[config.mk]
export PLATFORM = asap7
export DESIGN_NAME = mii_tx_framer
export DESIGN_NICKNAME = d
export VERILOG_FILES = /design/src/rtl/mii_tx_framer.sv
export SDC_FILE = /design/constraint.sdc
export NUM_CORES = 1
export LEC_CHECK = 0
export BUFFER_PORTS_ARGS = -buffer_cell BUFx3_ASAP7_75t_R
export CORE_ASPECT_RATIO = 1.25
export CORE_MARGIN = 2
export CORE_UTILIZATION = 45
export CORNER = TC
export CTS_CLUSTER_SIZE = 8
export DETAILED_ROUTE_END_ITERATION = 8
export HOLD_SLACK_MARGIN = 8.0
export SLEW_MARGIN = 20
export SYNTH_ARGS = -nofsm -noshare
export SYNTH_HDL_FRONTEND = slang
export SYNTH_SLANG_ARGS = --single-unit
[constraint.sdc]
# times in ps, capacitances in fF
create_clock -name i_clk -period 510 [get_ports i_clk]
set_clock_uncertainty 5 [all_clocks]
set_input_delay 76.5 -clock i_clk [delete_from_list [all_inputs] [get_ports i_clk]]
set_output_delay 76.5 -clock i_clk [all_outputs]
set_load 1 [all_outputs]
[src/rtl/mii_tx_framer.sv]
// MII transmit framer: preamble/SFD, low-nibble-first payload, zero pad to minimum
// length, CRC-32 FCS and inter-frame gap; every PHY-facing output is registered.
module mii_tx_framer #(
    parameter int unsigned MIN_PAYLOAD      = 60,
    parameter int unsigned IFG_NIBBLES      = 24,
    parameter int unsigned PREAMBLE_NIBBLES = 15
) (
    input  logic       i_clk,
    input  logic       i_nreset,
    input  logic [7:0] i_data,
    input  logic       i_valid,
    input  logic       i_last,
    output logic       o_ready,
    output logic       o_busy,
    output logic       o_underrun,
    output logic       o_frame_done,
    output logic       enet_tx_en,
    output logic       enet_tx_er,
    output logic [3:0] enet_tx_data
);

    typedef enum logic [2:0] {
        S_IDLE, S_PREAMBLE, S_DATA, S_PAD, S_FCS, S_ABORT, S_IFG
    } state_t;

    localparam logic [7:0]  SFD_CNT   = 8'(PREAMBLE_NIBBLES);
    // The IDLE cycle that samples i_valid is the final idle nibble of the gap.
    localparam logic [7:0]  IFG_LAST  = 8'(IFG_NIBBLES - 2);
    localparam logic [10:0] MIN_BYTES = 11'(MIN_PAYLOAD);
    localparam logic [31:0] CRC_POLY  = 32'hEDB88320;

    state_t      state_q, state_d;
    logic [7:0]  cnt_q, cnt_d;
    logic        half_q, half_d;
    logic        last_q, last_d;
    logic [3:0]  hi_q, hi_d;
    logic [10:0] byte_count_q, byte_count_d;
    logic [31:0] crc_q, crc_d;
    logic        tx_en_q, tx_en_d;
    logic        tx_er_q, tx_er_d;
    logic [3:0]  tx_data_q, tx_data_d;
    logic        underrun_q, underrun_d;
    logic        done_q, done_d;
    logic        take_byte, abort, start_fcs, pad_nib;

    function automatic logic [31:0] crc_nib(input logic [31:0] crc, input logic [3:0] nib);
        logic [31:0] c;
        c = crc;
        for (int unsigned i = 0; i < 4; i++) begin
            c = (c[0] ^ nib[i]) ? ((c >> 1) ^ CRC_POLY) : (c >> 1);
        end
        return c;
    endfunction

    assign o_ready = ((state_q == S_PREAMBLE) && (cnt_q == SFD_CNT)) ||
                     ((state_q == S_DATA) && half_q && !last_q);

    always_comb begin
        state_d      = state_q;
        cnt_d        = cnt_q;
        half_d       = half_q;
        last_d       = last_q;
        hi_d         = hi_q;
        byte_count_d = byte_count_q;
        crc_d        = crc_q;
        tx_en_d      = 1'b0;
        tx_er_d      = 1'b0;
        tx_data_d    = '0;
        underrun_d   = 1'b0;
        done_d       = 1'b0;
        take_byte    = 1'b0;
        abort        = 1'b0;
        start_fcs    = 1'b0;
        pad_nib      = 1'b0;

        unique case (state_q)
            S_IDLE: begin
                if (i_valid) begin
                    state_d      = S_PREAMBLE;
                    cnt_d        = '0;
                    byte_count_d = '0;
                    crc_d        = '1;
                    tx_en_d      = 1'b1;
                    tx_data_d    = 4'h5;
                end
            end
            S_PREAMBLE: begin
                if (cnt_q != SFD_CNT) begin
                    cnt_d     = cnt_q + 8'd1;
                    tx_en_d   = 1'b1;
                    tx_data_d = (cnt_d == SFD_CNT) ? 4'hd : 4'h5;
                end else if (i_valid) begin
                    take_byte = 1'b1;
                end else begin
                    abort = 1'b1;
                end
            end
            S_DATA: begin
                if (!half_q) begin
                    half_d    = 1'b1;
                    tx_en_d   = 1'b1;
                    tx_data_d = hi_q;
                    crc_d     = crc_nib(crc_q, hi_q);
                end else if (last_q) begin
                    if (byte_count_q < MIN_BYTES) begin
                        half_d  = 1'b0;
                        pad_nib = 1'b1;
                    end else begin
                        start_fcs = 1'b1;
                    end
                end else if (i_valid) begin
                    take_byte = 1'b1;
                end else begin
                    abort = 1'b1;
                end
            end
            S_PAD: begin
                if (!half_q) begin
                    half_d  = 1'b1;
                    pad_nib = 1'b1;
                end else begin
                    byte_count_d = byte_count_q + 11'd1;
                    if (byte_count_d >= MIN_BYTES) begin
                        start_fcs = 1'b1;
                    end else begin
                        half_d  = 1'b0;
                        pad_nib = 1'b1;
                    end
                end
            end
            S_FCS: begin
                if (cnt_q == 8'd7) begin
                    state_d = S_IFG;
                    cnt_d   = '0;
                end else begin
                    cnt_d     = cnt_q + 8'd1;
                    tx_en_d   = 1'b1;
                    tx_data_d = ~crc_q[3:0];
                    crc_d     = crc_q >> 4;
                    done_d    = (cnt_d == 8'd7);
                end
            end
            S_ABORT: begin
                state_d = S_IFG;
                cnt_d   = '0;
            end
            S_IFG: begin
                if (cnt_q == IFG_LAST) state_d = S_IDLE;
                else                   cnt_d   = cnt_q + 8'd1;
            end
            default: state_d = S_IDLE;
        endcase

        // Actions shared by several states: load a byte, abort, pad nibble, FCS start.
        if (take_byte) begin
            state_d      = S_DATA;
            half_d       = 1'b0;
            hi_d         = i_data[7:4];
            last_d       = i_last;
            tx_en_d      = 1'b1;
            tx_data_d    = i_data[3:0];
            crc_d        = crc_nib(crc_q, i_data[3:0]);
            byte_count_d = (byte_count_q == '1) ? byte_count_q : byte_count_q + 11'd1;
        end
        if (abort) begin
            state_d    = S_ABORT;
            tx_en_d    = 1'b1;
            tx_er_d    = 1'b1;
            tx_data_d  = '0;
            underrun_d = 1'b1;
        end
        if (pad_nib) begin
            state_d   = S_PAD;
            tx_en_d   = 1'b1;
            tx_data_d = '0;
            crc_d     = crc_nib(crc_q, 4'h0);
        end
        if (start_fcs) begin
            state_d   = S_FCS;
            cnt_d     = '0;
            tx_en_d   = 1'b1;
            tx_data_d = ~crc_q[3:0];
            crc_d     = crc_q >> 4;
        end
    end

    always_ff @(posedge i_clk or negedge i_nreset) begin
        if (!i_nreset) begin
            state_q      <= S_IDLE;
            cnt_q        <= '0;
            half_q       <= 1'b0;
            last_q       <= 1'b0;
            hi_q         <= '0;
            byte_count_q <= '0;
            crc_q        <= '0;
            tx_en_q      <= 1'b0;
            tx_er_q      <= 1'b0;
            tx_data_q    <= '0;
            underrun_q   <= 1'b0;
            done_q       <= 1'b0;
        end else begin
            state_q      <= state_d;
            cnt_q        <= cnt_d;
            half_q       <= half_d;
            last_q       <= last_d;
            hi_q         <= hi_d;
            byte_count_q <= byte_count_d;
            crc_q        <= crc_d;
            tx_en_q      <= tx_en_d;
            tx_er_q      <= tx_er_d;
            tx_data_q    <= tx_data_d;
            underrun_q   <= underrun_d;
            done_q       <= done_d;
        end
    end

    assign o_busy       = (state_q != S_IDLE);
    assign o_underrun   = underrun_q;
    assign o_frame_done = done_q;
    assign enet_tx_en   = tx_en_q;
    assign enet_tx_er   = tx_er_q;
    assign enet_tx_data = tx_data_q;

endmodule

==> metrics.yaml <==
timing:
  drv_slew: 0
  max_slew_margin_pct: 32.3
  fin_crit_ps: 472
  fmax_mhz: 2120
  rsz0062_at_grt: "false"
  final_min_period_over_clock_period_pct: 92.5
  tightest_slew_ps: 216
  hold_viol: 0
  setup_violations: 0
  setup_tns_ps: 0
critical_path:
  r2r_cells: 7
  crit_cells: 4
  worstReg2RegStart: "byte_count_q[4]"
  rrSetupSlack_ps: 40
  critical_path.top_delay_family: "simple AND/OR/NAND/NOR gates"
  critical_path.endpoint_type: "output pin"
  crit_required_ps: 429
  slowest_stage: "DFFASRHQNx1"
  timing.rr.end: "crc_q[5]"
  crit_start: "cnt_q[1]"
  max_stage_delay_ps: 88
  path_class: "reg2out"
  crit_buf_inv: 1
  crit_path_cell_trace: "OR4x1 > OR5x1 > NAND2x1 > BUFx3"
  crit_arrival_ps: 390
  setup.worst_path.end: "o_ready"
  worstSetupStartpointType: "register"
  crit_fanout: 15
finish:
  syn2layout_area_growth_pct: 10.2
  diodes: 0
  fillerInstances: 962
  layout.cells.non_filler: 822
  fin_nets: 719
  drive_gt1_share_pct: 30.8
global_route:
  grt.total_usage_pct: 8.00
  gr-total-overflow: 0
  grt_pass1_wl_mm: 3.20
  grt_max_degree: 68
  first_global_vias: 5963
drt:
  first_pass_iters: 4
  postRouteAntennaNets: 0
  totalWireLength_mm: 2.08
  num_vias: 6465
  drtIter0Drc: 189
  drc_errors: 0
  post_drt_via_cell_ratio: 7.86
  routedWlPerCell_um: 2.53
logic_synthesis:
  synthDominantCellAreaShare_pct: 30.5
  syn_area_per_cell_um2: 0.133
  synth_area_leaders: "DFFASRHQNx1 31%, AO21x1 6.0%, XNOR2x2 5.8%, OR3x1 4.6%, OA21x2 3.8%"
  yosysSeqAreaShare_pct: 30.5
  synthCells: 628
  synthTopCellsByCount: "67 x DFFASRHQNx1, 61 x INVx1, 57 x AO21x1, 44 x OR3x1, 38 x BUFx2"
  yosysMostFrequentCell: "DFFASRHQNx1"
  syn_area_um2: 83.3
  async_reset_ff_share_pct: 100
  yosys_warnings: 1
  synth_cell_types: 42
  yosys.area.top_type: "DFFASRHQNx1"
  ys.flop_type: "DFFASRHQNx1"
  synth-seq-cells: 67
floorplan:
  core-area_um2: 180
  die_area_um2: 311
  die_h_um: 19.2
  row_count: 55
  die_w_um: 16.2
  pin_count: 22
  initial_core_util_pct: 46.4
pwr:
  finalPower_uw: 1670
  powerDensity_nw_per_um2: 18200
  p_leak_uw: 0.0656
  irDropWorstVdd_mv: 3.67
min_path:
  holdCritStartpoint: "i_data[1]"
  hp-class: "in2reg"
clock_tree:
  worstSkewPairLatency_ps: 66
  clk_pin_slew_worst_paths_ps: 25
  hold_buffers: 0
  post_cts.repair.setup_buffers: 0
  cts_made_buffers: 9
  cts.sinks: 67
  cts_max_level: 3
  clockRootBuffer: "BUFx4"
  ctsLongestPathBuffers: 2
  cts_tree: "built"
  cts-resized-gates: 0
place:
  port_buffers: 21
  place_hpwl_mm: 1.54
  place_inst: 806
  gp_congestion: 0.584
job:
  maxCapViolCount: 0
outcome:
  outcome: "complete, no violations"
==> cell families after synthesis <==
family | Yosys count | share of synthesized area, %
AO/OA/AOI/OAI | 221 | 32.1
AND/OR/NAND/NOR | 192 | 21.8
buffers and inverters | 104 | 7.23
flip-flops | 67 | 30.5
XOR/XNOR | 43 | 8.28
other | 1 | 0.0525
==> metal layers <==
| layer | global-route usage (%) | vias up | part of all wire [%] | wire [µm] |
|---|---|---|---|---|
| M7 | 0 | - | 0 | 0 |
| M6 | 0 | 0 | 0 | 0 |
| M5 | 1.63 | 2 | 2.3 | 48 |
| M4 | 1.53 | 45 | 6.6 | 137 |
| M3 | 18.6 | 343 | 55 | 1150 |
| M2 | 16.6 | 3680 | 36 | 742 |
| M1 | - | 2395 | - | - |
==> how the worst min path moves through the flow <==
stage | endpoint | slack (ps) | cells past startpoint
final | enet_tx_data[1] | 29 | 2
after global routing | enet_tx_data[1] | 24 | 2
after CTS | enet_tx_data[1] | 28 | 2
after global placement | crc_q[4] | 56 | 1
after detailed placement | crc_q[11] | 57 | 1
after floorplan | byte_count_q[0] | 50 | 0
==> cell type report <==
class	instances	area [µm²]	area share, %
Clock inverter	5	0.423	0.461
Tie cell	67	2.93	3.20
Tap cell	110	3.21	3.50
Sequential cell	67	25.4	27.7
Multi-Input combinational cell	456	51.8	56.5
Inverter	61	2.67	2.91
Timing Repair Buffer	45	3.99	4.36
Clock buffer	11	1.30	1.41
==> where the power goes <==
group	leakage, µW	switching, µW	internal, µW	total, µW
Clock	0.00211	63.5	51.1	115
Sequential	0.0114	73.5	237	310
Combinational	0.0520	636	608	1240
Total	0.0656	773	896	1670
==> stage by stage <==
| stage | area, µm² | worst slack (ps) | hold WS, ps | util [%] |
|---|---|---|---|---|
| final | 91.7 | 38.0 | 28.8 | 51.1 |
| after CTS | 91.7 | 38.1 | 27.8 | 51.1 |
| after detailed placement | 90.0 | 49.8 | 57.0 | 50.1 |
| after global placement | 90.0 | 54.7 | 56.2 | 50.1 |
| after global routing | 91.7 | 22.8 | 23.6 | 51.1 |
| after floorplan | 86.2 | 99.1 | 50.3 | - |
==> registers in the layout, indices dropped and copies added (netlist names) <==
register / flops
o_frame_done: 1
o_underrun: 1
hi_q: 4
state_q: 3
cnt_q: 8
byte_count_q: 11
last_q: 1
enet_tx_en: 1
enet_tx_data: 4
half_q: 1
crc_q: 32
==> cells in the final DEF (no fill, tap or decap), drive strengths merged, types with 7 or more instances in the layout <==
cell / count
DFFASRHQN: 67
TIEHI: 67
INV: 66
AO21: 58
BUF: 56
OR3: 44
AND2: 36
OA21: 31
XNOR2: 30
NAND2: 23
AO221: 21
AOI21: 17
AND3: 17
NOR2: 17
OAI21: 15
AO22: 15
OA211: 14
OR2: 13
AND4: 13
AO32: 13
XOR2: 13
AOI22: 11
OR4: 8
OR5: 7
Power figures use the tool's default switching activity.
